File: config.mk
export PLATFORM = asap7
export DESIGN_NAME = shifter_arbiter
export DESIGN_NICKNAME = d
export VERILOG_FILES = /design/src/rtl/shifter_arbiter.sv
export SDC_FILE = /design/constraint.sdc
export NUM_CORES = 1
export LEC_CHECK = 0
export ABC_CLOCK_PERIOD_IN_PS = 201
export BUFFER_PORTS_ARGS = -buffer_cell BUFx4_ASAP7_75t_R
export CAP_MARGIN = 20
export CORE_UTILIZATION = 42
export CORNER = BC
export CTS_CLUSTER_SIZE = 20
export DETAILED_ROUTE_END_ITERATION = 6
export PLACE_DENSITY = 0.76
export RECOVER_POWER = 50
export SYNTH_ARGS = -nofsm -noshare
export SYNTH_HDL_FRONTEND = slang
export SYNTH_SLANG_ARGS = --single-unit
File: constraint.sdc
# times in ps, capacitances in fF
create_clock -name clk -period 201 [get_ports clk]
set_input_delay 20.1 -clock clk [delete_from_list [all_inputs] [get_ports clk]]
set_output_delay 20.1 -clock clk [all_outputs]
set_load 2 [all_outputs]
File: src/rtl/shifter_arbiter.sv
`default_nettype none
// ============================================================================
// Module   : shifter_arbiter
// Brief    : Two-requester arbiter/sequencer for a shared 32-bit barrel shifter.
//            Optional round-robin arbitration via `SHIFT_ARB_RR_EN.
// Revision : 1.0
// ============================================================================
module shifter_arbiter #(
    parameter int W  = 32,
    parameter int AW = 6
) (
    input  logic          clk,
    input  logic          rst_n,
    input  logic          req_valid_0,
    input  logic          req_valid_1,
    output logic          req_ready_0,
    output logic          req_ready_1,
    input  logic [W-1:0]  req_data_0,
    input  logic [W-1:0]  req_data_1,
    input  logic [AW-1:0] req_amt_0,
    input  logic [AW-1:0] req_amt_1,
    input  logic [1:0]    req_op_0,
    input  logic [1:0]    req_op_1,
    output logic          resp_valid_0,
    output logic          resp_valid_1,
    input  logic          resp_ready_0,
    input  logic          resp_ready_1,
    output logic [W-1:0]  resp_data,
    output logic [W-1:0]  sh_in,
    output logic [5:0]    sh,
    output logic          sh_rotate,
    output logic          shift_LeftRight,
    output logic          rotate_LeftRight,
    input  logic [W-1:0]  sh_out
);

    typedef enum logic [1:0] {
        S_IDLE = 2'd0,
        S_EXEC = 2'd1,
        S_RESP = 2'd2
    } state_t;

    state_t         r_state;
    state_t         w_next;
    logic           r_owner;
    logic [W-1:0]   r_data;
    logic [W-1:0]   r_resp_data;
    logic [4:0]     r_amt;
    logic [1:0]     r_op;
    logic           r_zero;

    logic           w_prio1;
    logic           w_grant0;
    logic           w_grant1;
    logic           w_accept;
    logic           w_resp_fire;
    logic [W-1:0]   w_data;
    logic [AW-1:0]  w_amt;
    logic [1:0]     w_op;

`ifdef SHIFT_ARB_RR_EN
    // Pointer set means requester 1 wins a tie; it flips to the non-owner
    // whenever a response completes.
    logic r_ptr;

    always_ff @(posedge clk) begin
        if (!rst_n) begin
            r_ptr <= 1'b0;
        end else if (w_resp_fire) begin
            r_ptr <= ~r_owner;
        end
    end

    assign w_prio1 = r_ptr;
`else
    assign w_prio1 = 1'b0;
`endif

    assign w_grant0    = req_valid_0 & (~req_valid_1 | ~w_prio1);
    assign w_grant1    = req_valid_1 & (~req_valid_0 |  w_prio1);
    assign w_accept    = rst_n & (r_state == S_IDLE) & (w_grant0 | w_grant1);
    assign w_resp_fire = (r_state == S_RESP) & (r_owner ? resp_ready_1 : resp_ready_0);

    assign w_data = w_grant1 ? req_data_1 : req_data_0;
    assign w_amt  = w_grant1 ? req_amt_1  : req_amt_0;
    assign w_op   = w_grant1 ? req_op_1   : req_op_0;

    assign resp_valid_0 = (r_state == S_RESP) & ~r_owner;
    assign resp_valid_1 = (r_state == S_RESP) &  r_owner;
    assign resp_data    = r_resp_data;

    always_ff @(posedge clk) begin
        if (!rst_n) begin
            r_state <= S_IDLE;
        end else begin
            r_state <= w_next;
        end
    end

    always_comb begin
        w_next           = r_state;
        req_ready_0      = 1'b0;
        req_ready_1      = 1'b0;
        sh_in            = '0;
        sh               = '0;
        sh_rotate        = 1'b0;
        shift_LeftRight  = 1'b0;
        rotate_LeftRight = 1'b0;
        case (r_state)
            S_IDLE: begin
                req_ready_0 = rst_n & w_grant0;
                req_ready_1 = rst_n & w_grant1;
                if (w_accept) begin
                    w_next = S_EXEC;
                end
            end
            S_EXEC: begin
                sh_in            = r_data;
                sh               = {1'b0, r_amt};
                sh_rotate        = r_op[1];
                shift_LeftRight  = ~r_op[1] & ~r_op[0];
                rotate_LeftRight =  r_op[1] & ~r_op[0];
                w_next           = S_RESP;
            end
            S_RESP: begin
                if (w_resp_fire) begin
                    w_next = S_IDLE;
                end
            end
            default: w_next = S_IDLE;
        endcase
    end

    // Shifts of 32 or more flush the operand entirely; rotates just wrap.
    always_ff @(posedge clk) begin
        if (!rst_n) begin
            r_owner     <= 1'b0;
            r_data      <= '0;
            r_amt       <= '0;
            r_op        <= '0;
            r_zero      <= 1'b0;
            r_resp_data <= '0;
        end else begin
            if (w_accept) begin
                r_owner <= w_grant1;
                r_data  <= w_data;
                r_amt   <= w_amt[4:0];
                r_op    <= w_op;
                r_zero  <= ~w_op[1] & (|w_amt[AW-1:5]);
            end
            if (r_state == S_EXEC) begin
                r_resp_data <= r_zero ? '0 : sh_out;
            end
        end
    end

endmodule
`default_nettype wire

==> key figures, run 1 <==
Global routing
  – GRT Max-Usage Layer: M2
  – Largest net degree at the start of global routing: 43
  – M2 usage in global routing: 0.1954
  – Global Route Usage Sum: 0.09670
  – Global route overflow: 0
  – Vias in the first global route: 4787
  – M4 Usage GRT: 0.05747
  – M3 usage: 0.1814
  – First-pass GRT wire length: about 2200 µm

Critical path
  – CP peak stage delay: approximately 53 ps
  – Worst Path Buf+Inv: 2
  – Crit end category: output port
  – CP delay by family, top: flip-flops
  – Reg2reg path depth: 4
  – CP cell instances: BUFx12f, AND3x1, BUFx4
  – Crit Path Class: flop to output port
  – Crit path depth: 3
  – Worst-path cell with the longest stage delay: DFFHQNx2
  – Crit-path max FO: 38
  – WP data required: 181 ps
  – CP startpoint kind: flop
  – CP arrival: 175 ps

Placed design
  – Dpl cells: around 720
  – # port buffers: approximately 190
  – Post-detail-place hpwl: 1086 µm
  – GP Congestion: between 0.5 and 0.6
  – Area after DPL: about 75 µm²

Synth
  – Syn_area_per_cell: between 0.1 and 0.15 µm²
  – Syn_nets: between 500 and 600
  – Largest family of logic cells by synthesized area: simple AND/OR/NAND/NOR gates
  – Unique masters post-synth: 17
  – Post-synthesis sequential area ratio: 0.3963
  – Xor/xnor cell area share of the yosys netlist: 0
  – FF+latch count, synth: 75
  – Syn Std Cell Area: 55.19 µm²
  – Simple-gate area share of the yosys netlist: 0.2587
  – Complex-gate fraction of the synthesized area: 0.2116
  – Yosys Warn Count: 1
  – Post-synthesis adder-cell area fraction: 0
  – Post-Syn Instances: around 480

Power
  – Worst VDD drop: 0.007164 V
  – Pwr Total: 0.001509 W
  – Internal: 0.001113 W
  – Combinational power share: 0.278
  – Leakage: about 53 nW
  – Power share of the clock group: 0.291
  – Pwr/cell area: just under 20000 nW/µm²
  – Sequential share of power: 0.431
  – Sw Pwr: 0.0003951 W
  – Sw frac: 0.2619

Floorplan
  – Die Area: 181.2 µm²
  – # IOs: 195
  – Initial Util: 0.4271
  – Die height: 13.46 µm
  – Core Footprint: around 130 µm²
  – Placement Rows: 42
  – Die Width: 13.46 µm

STA
  – Final period utilization: 0.9729
  – RSZ-0062 raised after global routing: yes
  – Final hold violations: 0
  – Worst-Margin Slew: 98.27 ps
  – Setup-failing EPs final: 0
  – Min Tclk post-route: 195.6 ps
  – Skew final: 1.832 ps
  – Fin. max-slew vios: 0
  – Slew HR: 0.6929
  – Maximum clock rate: a little over 5 GHz

Detailed routing
  – Routed WL: 1432 µm
  – DR vias/cell: around 6.6
  – Total iterations of the first detailed-routing run: 4
  – Drc violations: 0
  – Iter 0 DRT Violations: slightly below 100
  – Detail Route Antenna Nets: 0
  – WL/cell: 1.917 µm
  – Vias: 4913

Clock network
  – Skew-Pair Late Insertion Delay: 46 ps
  – Clk sinks: 75
  – Cts bufs inserted: 9
  – CTS clk-pin slew, worst paths: 17 ps
  – Clock Path Buffers: 2
  – CTS H-Tree Depth: 3
  – CTS tree: built
  – CTS Root Cell: BUFx4

Final layout
  – N_diodes: 0
  – Final core utilization: 0.6042
  – Nets: 776
  – Final Non-Filler Cells: 747
  – Share of layout cells above drive strength 1: 0.4676
  – Final instance area: 78.06 µm²
  – Area Growth Syn to Fin: 41.45%
  – Commonest non-fill, non-tap cells in the layout: 202 x BUFx4, 113 x AND3x1, 77 x INVx1
  – Commonest non-fill, non-tap cell in the layout: BUFx4

Min path
  – Hold Crit Class: input port to flop
  – Hold depth: 3

Run status
  – Status: finished, final reports clean

Job
  – Max Cap Viol: 0
-- power groups by stage --
stage	registers, W	logic [W]	clock network [W]
finish	0.000650	0.000419	0.000439
global route	0.000651	0.000438	0.000464
CTS	0.000650	0.000414	0.000445
detailed placement	0.000670	0.000409	0
global placement	0.000669	0.000404	0
floorplan	0.000669	0.000265	0
-- state kept, by name, indices dropped and copies added, names as in the netlist --
signal     count
resp_data     32
r_owner        1
r_zero         1
r_op           2
r_amt          5
r_data        32
r_state        2
-- through the flow --
step | setup TNS, ps | worst slack, ps | hold WS (ps)
floorplan | 0 | 43.35 | 34.78
global placement | 0 | 14.25 | 42.75
detailed placement | 0 | 9.717 | 42.99
CTS | 0 | 0.05029 | 1.171
global route | -24.52 | -2.859 | 0.04953
finish | 0 | 5.438 | 2.921
-- cell families after synthesis --
| logic type | Yosys count |
|---|---|
| DFF | 75 |
| and+or+nand+nor | 161 |
| AOI/OAI and AO/OA | 114 |
| other | 1 |
| buffers and inverters | 127 |
-- cell usage after synthesis (all sizes together) --
cell / count / area [µm²]
TIELO: 1 / 0.04374
OR2: 1 / 0.1750
NOR2: 2 / 0.2333
AND4: 2 / 0.2041
DFFHQN: 75 / 21.87
BUF: 48 / 3.864
AND2: 37 / 3.237
AOI22: 1 / 0.1458
AND3: 115 / 10.07
NAND2: 4 / 0.3499
OA21: 33 / 3.368
AO32: 40 / 4.666
INV: 79 / 3.455
AO21: 40 / 3.499
-- tightest hold or removal path: cells and delay by family --
family / cells / cell delay (ps)
buf+inv: 1 / 16
simple gates: 2 / 25
-- per-layer routing --
| metal | wire, µm | up-vias |
|---|---|---|
| M1 | - | 1982 |
| M3 | 651 | 371 |
| M2 | 477 | 2461 |
| M4 | 215 | 99 |
| M7 | 0 | - |
| M6 | 0 | 0 |
| M5 | 89 | 0 |
-- cell type report --
type                    instances  area, µm²
clock buffers                  14      1.895
fillers                       702      51.15
flip-flops and latches         75      21.88
tie cells                       1    0.04374
inverters                      79      3.514
well taps                      84      2.449
clock inverters                 2     0.1458
repair buffers                217      22.06
multi-input cells             275      26.07
-- worst paths after layout --
check / start / to / slack (ps)
setup / recovery: r_state[1]$_SDFFE_PN0P_ / sh_in[9] / 5
hold / removal: req_valid_0 / r_owner$_SDFFE_PN0P_ / 3
setup reg to reg: r_state[1]$_SDFFE_PN0P_ / r_data[2]$_SDFFE_PN0P_ / 22
hold reg to reg: r_data[8]$_SDFFE_PN0P_ / r_data[8]$_SDFFE_PN0P_ / 43
-- timing repair --
| action | in CTS | in global routing |
|---|---|---|
| setup endpoints to repair | 40 | 39 |
| hold buffers | 1 | 5 |
| resized for setup | 11 | 7 |
| gates cloned | 0 | 0 |
| setup buffers | 1 | 2 |
| endpoints found under the hold margin | 1 | 5 |
Note: power is estimated with default switching activity, not from simulation.
==> run 2, diff against run 1 <==
--- a/config.mk
+++ b/config.mk
@@ -5,14 +5,15 @@
 export SDC_FILE = /design/constraint.sdc
 export NUM_CORES = 1
 export LEC_CHECK = 0
+export ABC_AREA = 1
 export ABC_CLOCK_PERIOD_IN_PS = 201
 export BUFFER_PORTS_ARGS = -buffer_cell BUFx4_ASAP7_75t_R
 export CAP_MARGIN = 20
-export CORE_UTILIZATION = 42
+export CORE_UTILIZATION = 47
 export CORNER = BC
 export CTS_CLUSTER_SIZE = 20
 export DETAILED_ROUTE_END_ITERATION = 6
-export PLACE_DENSITY = 0.76
+export PLACE_DENSITY = 0.82
 export RECOVER_POWER = 50
 export SYNTH_ARGS = -nofsm -noshare
 export SYNTH_HDL_FRONTEND = slang
==> run 2 against run 1 <==
Net effect: via count increased by 0.94%; largest cell class unchanged; worst setup slack got worse by 2.5 ps; routed wire length decreased by 3.6%; first-iteration DRC count decreased by 33%; combinational power increased by 33%; clock power decreased by 13%.
==> key figures, run 2 <==
Run status
  – Status: finished, final reports clean

Final layout
  – Area Growth Syn to Fin: 43.95%
  – Nets: 891 (+15%)
  – N_diodes: 0 (unchanged)
  – Commonest non-fill, non-tap cells in the layout: 189 x BUFx4, 117 x INVx1, 74 x DFFHQNx1
  – Share of layout cells above drive strength 1: 0.4319 (-0.03570)
  – Commonest non-fill, non-tap cell in the layout: BUFx4
  – Final core utilization: 0.6886 (+0.08441)
  – Final instance area: 89.39 µm² (+15%)

Synth
  – Synth async-reset ratio: 0 (unchanged)
  – Syn_area_per_cell: 0.1133 µm² (-1.9%)
  – Top post-synthesis cells by area: DFFHQNx1 35%, NAND2x1 10%, INVx1 8.2%
  – FF+latch count, synth: 75 (unchanged)
  – Post-synth top cells: 117 x INVx1, 75 x DFFHQNx1, 72 x NAND2x1, 41 x AOI21x1, 41 x OAI21x1
  – Post-synth top area share: 0.3522 (-0.04411)
  – Syn_nets: 666 (+12%)
  – Unique masters post-synth: 23 (+6)
  – Post-Syn Instances: 548 (+15%)
  – Area leader, netlist: DFFHQNx1
  – Syn Std Cell Area: 62.10 µm² (+13%)
  – Cell with the most instances after synthesis: INVx1
  – Yosys Warn Count: 1 (unchanged)
  – Top FF cell, synth: DFFHQNx1
  – Post-synthesis sequential area ratio: 0.3522 (-0.04411)

Critical path
  – CP peak stage delay: 44 ps (-9 ps)
  – WP data required: 181 ps (about the same)
  – Worst reg2reg path startpoint: r_state[0]$_SDFFE_PN0P_
  – Crit-path max FO: 8 (-79%)
  – Crit Path Class: flop to output port
  – CP delay by family, top: flip-flops
  – Reg2reg path depth: 6 (+2)
  – Crit path depth: 5 (+2)
  – Worst-path cell with the longest stage delay: DFFHQNx1
  – CP Capture Point: sh_in[27]
  – CP startpoint kind: flop
  – Reg2Reg Setup Slack: 22 ps (about the same)
  – FF-to-FF End: r_data[28]$_SDFFE_PN0P_
  – Crit end category: output port
  – CP cell instances: INVx2, OR2x6, BUFx12f, NOR2x2, BUFx6f
  – CP arrival: 178 ps (+2 ps)
  – Worst Path Buf+Inv: 3 (+1)
  – Crit path launch: r_state[1]$_SDFFE_PN0P_

Detailed routing
  – Routed WL: 1381 µm (-3.6%)
  – Vias: 4959 (+0.94%)
  – Wire length on M4: 195 µm (-9.3%)
  – Iter 0 DRT Violations: 65 (-33%)
  – WL/cell: 1.602 µm (-16%)
  – Wl on M2: 510 µm (+6.9%)
  – Drc violations: 0 (unchanged)
  – M3 WL post-DR: 589 µm (-9.5%)
  – Detail Route Antenna Nets: 0 (unchanged)
  – Total iterations of the first detailed-routing run: 4 (unchanged)
  – DR vias/cell: 5.753 (-13%)

Power
  – Pwr/cell area: 18270 nW/µm² (-5.5%)
  – Worst VDD drop: 0.006186 V (-14%)
  – Power share of the clock group: 0.235 (-0.056)
  – Sw frac: 0.3098 (+0.04790)
  – Leakage: 56.27 nW (+6.2%)
  – Sw Pwr: 0.0005059 W (+28%)
  – Sequential share of power: 0.424 (-0.007)
  – Internal: 0.001127 W (+1.2%)
  – Combinational power share: 0.341 (+0.063)

Job
  – Max Cap Viol: 0 (unchanged)

Min path
  – Hold Crit Class: input port to flop
  – Hold depth: 4 (+1)

STA
  – Setup TNS: 0 ps (unchanged)
  – RSZ-0062 raised after global routing: yes
  – Maximum clock rate: 5.049 GHz (-1.3%)
  – Final hold violations: 0 (unchanged)
  – Fin. max-slew vios: 0 (unchanged)
  – Setup-failing EPs final: 0 (unchanged)
  – Min Tclk post-route: 198.0 ps (+2.483 ps)
  – Slew HR: 0.5412 (-0.1517)
  – Worst-Margin Slew: 146.8 ps (+48.55 ps)
  – Final period utilization: 0.9853 (+0.01235)
  – Skew final: 2.569 ps (+0.7373 ps)

Clock network
  – Skew-Pair Late Insertion Delay: 46 ps (about the same)
  – CTS Root Cell: BUFx4
  – Cts bufs inserted: 9 (unchanged)
  – Clock Path Buffers: 2 (unchanged)
  – Clk sinks: 75 (unchanged)
  – CTS clk-pin slew, worst paths: 19 ps (+2 ps)
  – CTS tree: built
  – CTS H-Tree Depth: 3 (unchanged)

Global routing
  – First-pass GRT wire length: 2151 µm (-4.1%)
  – Global Route Usage Sum: 0.09102 (-0.005682)
  – Vias in the first global route: 4913 (+2.6%)
  – Largest net degree at the start of global routing: 74 (+72%)
  – Global route overflow: 0 (unchanged)

Placed design
  – Area after DPL: 82.20 µm² (+9.8%)
  – GP Congestion: 0.5715 (+2.4%)
  – # port buffers: 193 (unchanged)
  – Post-detail-place hpwl: 1045 µm (-3.8%)

Floorplan
  – Core Footprint: 129.8 µm² (+0.47%)
  – Die Area: 182.1 µm² (+0.48%)
  – Placement Rows: 42 (unchanged)
  – Initial Util: 0.4783 (+0.05122)
  – Die Width: 13.49 µm (+0.24%)
  – # IOs: 195 (unchanged)
  – Die height: 13.49 µm (+0.24%)
run 2: changes by cell type in the layout (fill, tap and decap cells not counted), moves of 23 or more:
cell	previous run	this run
BUFx2	7	38
AOI21x1	0	41
OAI21x1	0	41
AND2x2	37	1
INVx1	77	117
NOR2x1	1	24
AND3x1	113	35
NAND2x1	4	72
AO32x1	40	0
run 2: routing by layer:
metal / GRT usage / up-vias / share of wire
M5: 0.04224 / 0 / 0.062
M2: 0.1917 / 2435 / 0.37
M1: - / 2130 / -
M6: 0 / 0 / 0
M7: 0 / - / 0
M3: 0.1635 / 300 / 0.43
M4: 0.05365 / 94 / 0.14
run 2: cell families after synthesis:
kind of cell | count (synthesis) | synth area share
AO/OA/AOI/OAI | 154 | 0.2653
buffers and inverters | 160 | 0.1432
flip-flops | 75 | 0.3522
other | 1 | 0.0007044
AND/OR/NAND/NOR | 158 | 0.2386
run 2: area by class of cell:
class,count,area (µm²)
clock inverters,3,0.2187
tie cells,1,0.04374
inverters,119,5.249
clock buffers,13,1.502
fillers,670,40.43
flip-flops and latches,75,21.88
multi-input cells,314,32.15
well taps,84,2.449
repair buffers,253,25.89
run 2: power groups by stage:
stage                     Combinational [W]  Sequential (W)  Clock, W
after global placement             0.000500        0.000711         0
after CTS                          0.000535        0.000691  0.000387
after detailed placement           0.000506        0.000711         0
after global routing               0.000580        0.000696  0.000405
after floorplan                    0.000342        0.000706         0
final                              0.000556        0.000693  0.000384
run 2: worst min-delay path, stage by stage:
cell	delay (ps)
BUFx4	15
INVx1	5
OA21x2	15
AOI21x1	6
run 2: timing repair:
action | in CTS | in global routing
hold endpoints to repair | 29 | 8
gates cloned | 2 | 4
gates resized for setup | 6 | 37
endpoints found under the setup margin | 40 | 37
setup buffers | 4 | 2
hold buffers | 30 | 8
pin swaps | 1 | 1
run 2: per-stage QoR:
stage          total power (W)  setup WS, ps  cells  hold slack [ps]
2_1_floorplan         0.001049         39.93    548            27.55
5_1_grt               0.001681        -3.718    862          0.06503
6_report              0.001633         2.955    862            2.122
3_3_place_gp          0.001211         25.03    796            45.26
4_1_cts               0.001614        0.8116    848          0.05394
3_5_place_dp          0.001217         20.90    796            45.33
run 2: worst min path at each step:
stage / from / end / slack [ps]
finish: req_data_1[8] / r_data[8]$_SDFFE_PN0P_ / 2
global route: req_data_1[8] / r_data[8]$_SDFFE_PN0P_ / 0.07
CTS: sh_out[9] / resp_data[9]$_SDFFE_PN0P_ / 0.05
detailed placement: resp_data[27]$_SDFFE_PN0P_ / resp_data[27]$_SDFFE_PN0P_ / 45
global placement: resp_data[7]$_SDFFE_PN0P_ / resp_data[7]$_SDFFE_PN0P_ / 45
floorplan: resp_ready_1 / r_state[1]$_SDFFE_PN0P_ / 28
==> run 3, diff against run 2 <==
--- a/config.mk
+++ b/config.mk
@@ -9,12 +9,15 @@
 export ABC_CLOCK_PERIOD_IN_PS = 201
 export BUFFER_PORTS_ARGS = -buffer_cell BUFx4_ASAP7_75t_R
 export CAP_MARGIN = 20
-export CORE_UTILIZATION = 47
+export CELL_PAD_IN_SITES_DETAIL_PLACEMENT = 0
+export CELL_PAD_IN_SITES_GLOBAL_PLACEMENT = 2
+export CORE_UTILIZATION = 29
 export CORNER = BC
 export CTS_CLUSTER_SIZE = 20
 export DETAILED_ROUTE_END_ITERATION = 6
-export PLACE_DENSITY = 0.82
+export PLACE_DENSITY = 0.86
 export RECOVER_POWER = 50
 export SYNTH_ARGS = -nofsm -noshare
 export SYNTH_HDL_FRONTEND = slang
 export SYNTH_SLANG_ARGS = --single-unit
+export TNS_END_PERCENT = 50
==> run 3 against run 2 <==
Net effect: combinational power grew 5.2%; cell area grew 4.5%; worst setup slack lost 0.94 ps; clock power grew 15%; worst hold slack gained 0.11 ps; global-route usage shrank 2.2 points; sequential power is essentially flat; final cell count grew 6.4%.
==> key figures, run 3 (same netlist as run 2, synthesis figures left out) <==
Critical path
  – CP arrival: 179 ps (about the same)
  – Crit-path max FO: 8 (unchanged)
  – Crit Path Class: flop to output port
  – Crit end category: output port
  – WP data required: 181 ps (about the same)
  – CP startpoint kind: flop
  – Reg2Reg Setup Slack: 14 ps (-9 ps)

STA
  – Worst-Margin Slew: 146.6 ps (-0.1729 ps)
  – Worst hold slack: 2.233 ps (+0.1105 ps)
  – Maximum clock rate: 5.026 GHz (-0.47%)
  – Min Tclk post-route: 199.0 ps (+0.9355 ps)
  – Final period utilization: 0.9900 (+0.004654)
  – Fin. max-slew vios: 0 (unchanged)
  – Setup-failing EPs final: 0 (unchanged)
  – Slew HR: 0.5417 (about the same)
  – Skew final: 3.231 ps (+0.6624 ps)
  – Final hold violations: 0 (unchanged)
  – Setup TNS: 0 ps (unchanged)
  – RSZ-0062 raised after global routing: yes

Detailed routing
  – Drc violations: 0 (unchanged)
  – DR vias/cell: 5.526 (-4.0%)
  – Routed WL: 1562 µm (+13%)
  – Wire length on M4: 188 µm (-3.6%)
  – Vias: 5067 (+2.2%)
  – Detail Route Antenna Nets: 0 (unchanged)
  – Iter 0 DRT Violations: 62 (-4.6%)
  – M3 WL post-DR: 651 µm (+11%)
  – Wl on M2: 635 µm (+25%)
  – WL/cell: 1.703 µm (+6.3%)
  – Total iterations of the first detailed-routing run: 2 (-2)

Final layout
  – N_diodes: 0 (unchanged)
  – Final instance area: 93.43 µm² (+4.5%)
  – Final core utilization: 0.4478 (-0.2408)
  – Footprint of the multi-input gates: 31.99 µm² (-0.50%)
  – FF/Latch Area: 21.88 µm² (unchanged)
  – Commonest non-fill, non-tap cells in the layout: 180 x BUFx4, 117 x INVx1, 74 x DFFHQNx1
  – Area Growth Syn to Fin: 50.46%
  – Share of layout cells above drive strength 1: 0.4525 (+0.02065)
  – Layout fillers: 1110 (+66%)
  – Nets: 924 (+3.7%)
  – Commonest non-fill, non-tap cell in the layout: BUFx4

Floorplan
  – Initial Util: 0.2976 (-0.1807)
  – # IOs: 195 (unchanged)
  – Die Area: 276.7 µm² (+52%)
  – Core Footprint: 208.6 µm² (+61%)
  – Die Width: 16.63 µm (+23%)
  – Placement Rows: 53 (+26%)
  – Die height: 16.63 µm (+23%)

Global routing
  – Vias in the first global route: 5209 (+6.0%)
  – Global Route Usage Sum: 0.06919 (-0.02183)
  – Largest net degree at the start of global routing: 74 (unchanged)
  – First-pass GRT wire length: 2496 µm (+16%)
  – Global route overflow: 0 (unchanged)

Clock network
  – Clk sinks: 75 (unchanged)
  – Clock Path Buffers: 2 (unchanged)
  – CTS H-Tree Depth: 3 (unchanged)
  – Skew-Pair Late Insertion Delay: 48 ps (+2 ps)
  – CTS clk-pin slew, worst paths: 19 ps (about the same)
  – CTS Root Cell: BUFx4
  – CTS tree: built
  – Cts bufs inserted: 9 (unchanged)

Placed design
  – Post-detail-place hpwl: 1197 µm (+15%)
  – Area after DPL: 83.22 µm² (+1.2%)
  – GP Congestion: 0.5522 (-3.4%)
  – # port buffers: 193 (unchanged)

Power
  – Power share of the clock group: 0.256 (+0.021)
  – Sw Pwr: 0.0005170 W (+2.2%)
  – Leakage: 60.06 nW (+6.7%)
  – Internal: 0.001201 W (+6.6%)
  – Combinational power share: 0.340 (about the same)
  – Sequential share of power: 0.403 (-0.021)
  – Sw frac: 0.3008 (-0.008983)
  – Pwr/cell area: 18390 nW/µm² (+0.71%)
  – Worst VDD drop: 0.003667 V (-41%)

Run status
  – Status: finished, final reports clean

Min path
  – Hold Crit Class: input port to flop

Job
  – Max Cap Viol: 0 (unchanged)
run 3: through the flow:
stage	instances	power (W)	setup slack [ps]
6_report	917	0.001719	2.019
5_1_grt	917	0.001775	-9.468
4_1_cts	894	0.001702	-1.176
3_5_place_dp	821	0.001226	19.39
3_3_place_gp	821	0.001221	21.60
2_1_floorplan	548	0.001049	39.93
run 3: layer usage:
metal | GRT usage | part of all wire | vias to the layer above
M1 | - | - | 2196
M2 | 0.1536 | 0.41 | 2515
M3 | 0.1174 | 0.42 | 263
M4 | 0.04120 | 0.12 | 93
M5 | 0.03133 | 0.055 | 0
M6 | 0 | 0 | 0
M7 | 0 | 0 | -
run 3: cell type report:
cell class | count | area share
clock inverter | 2 | 0.001561
inverter | 119 | 0.05618
clock buffer | 14 | 0.01982
sequential | 75 | 0.2342
multi-input combinational | 314 | 0.3424
timing repair buffer | 286 | 0.3123
tie | 1 | 0.0004682
tap | 106 | 0.03308
run 3: power groups by stage:
stage / Combinational, W / Clock, W / Sequential, W
after global routing: 0.000613 / 0.000466 / 0.000697
after floorplan: 0.000342 / 0 / 0.000706
after global placement: 0.000509 / 0 / 0.000713
after detailed placement: 0.000513 / 0 / 0.000713
final: 0.000585 / 0.000441 / 0.000693
after CTS: 0.000561 / 0.000448 / 0.000693
run 3: repair_timing:
action                                 in CTS  in global routing
setup buffers                               7                  9
gates resized for setup                    12                 45
pin swaps                                   1                  0
setup endpoints to repair                  39                 37
endpoints found under the hold margin      46                 11
hold buffers                               47                 12
gates cloned                                3                  2
run 3: path summary, 6_finish.rpt:
path / startpoint / endpoint / depth (start not counted)
max: r_state[1]$_SDFFE_PN0P_ / sh[4] / 5
min: req_amt_1[4] / r_amt[4]$_SDFFE_PN0P_ / 4
max reg2reg: r_state[0]$_SDFFE_PN0P_ / r_zero$_SDFFE_PN0P_ / 6
min reg2reg: resp_data[5]$_SDFFE_PN0P_ / resp_data[5]$_SDFFE_PN0P_ / 2
run 3: worst max-delay path: stages (launching register included):
cell      delay, ps
DFFHQNx1         43
INVx2            11
OR2x6            28
BUFx12f          21
NOR2x2            9
BUFx6f           13
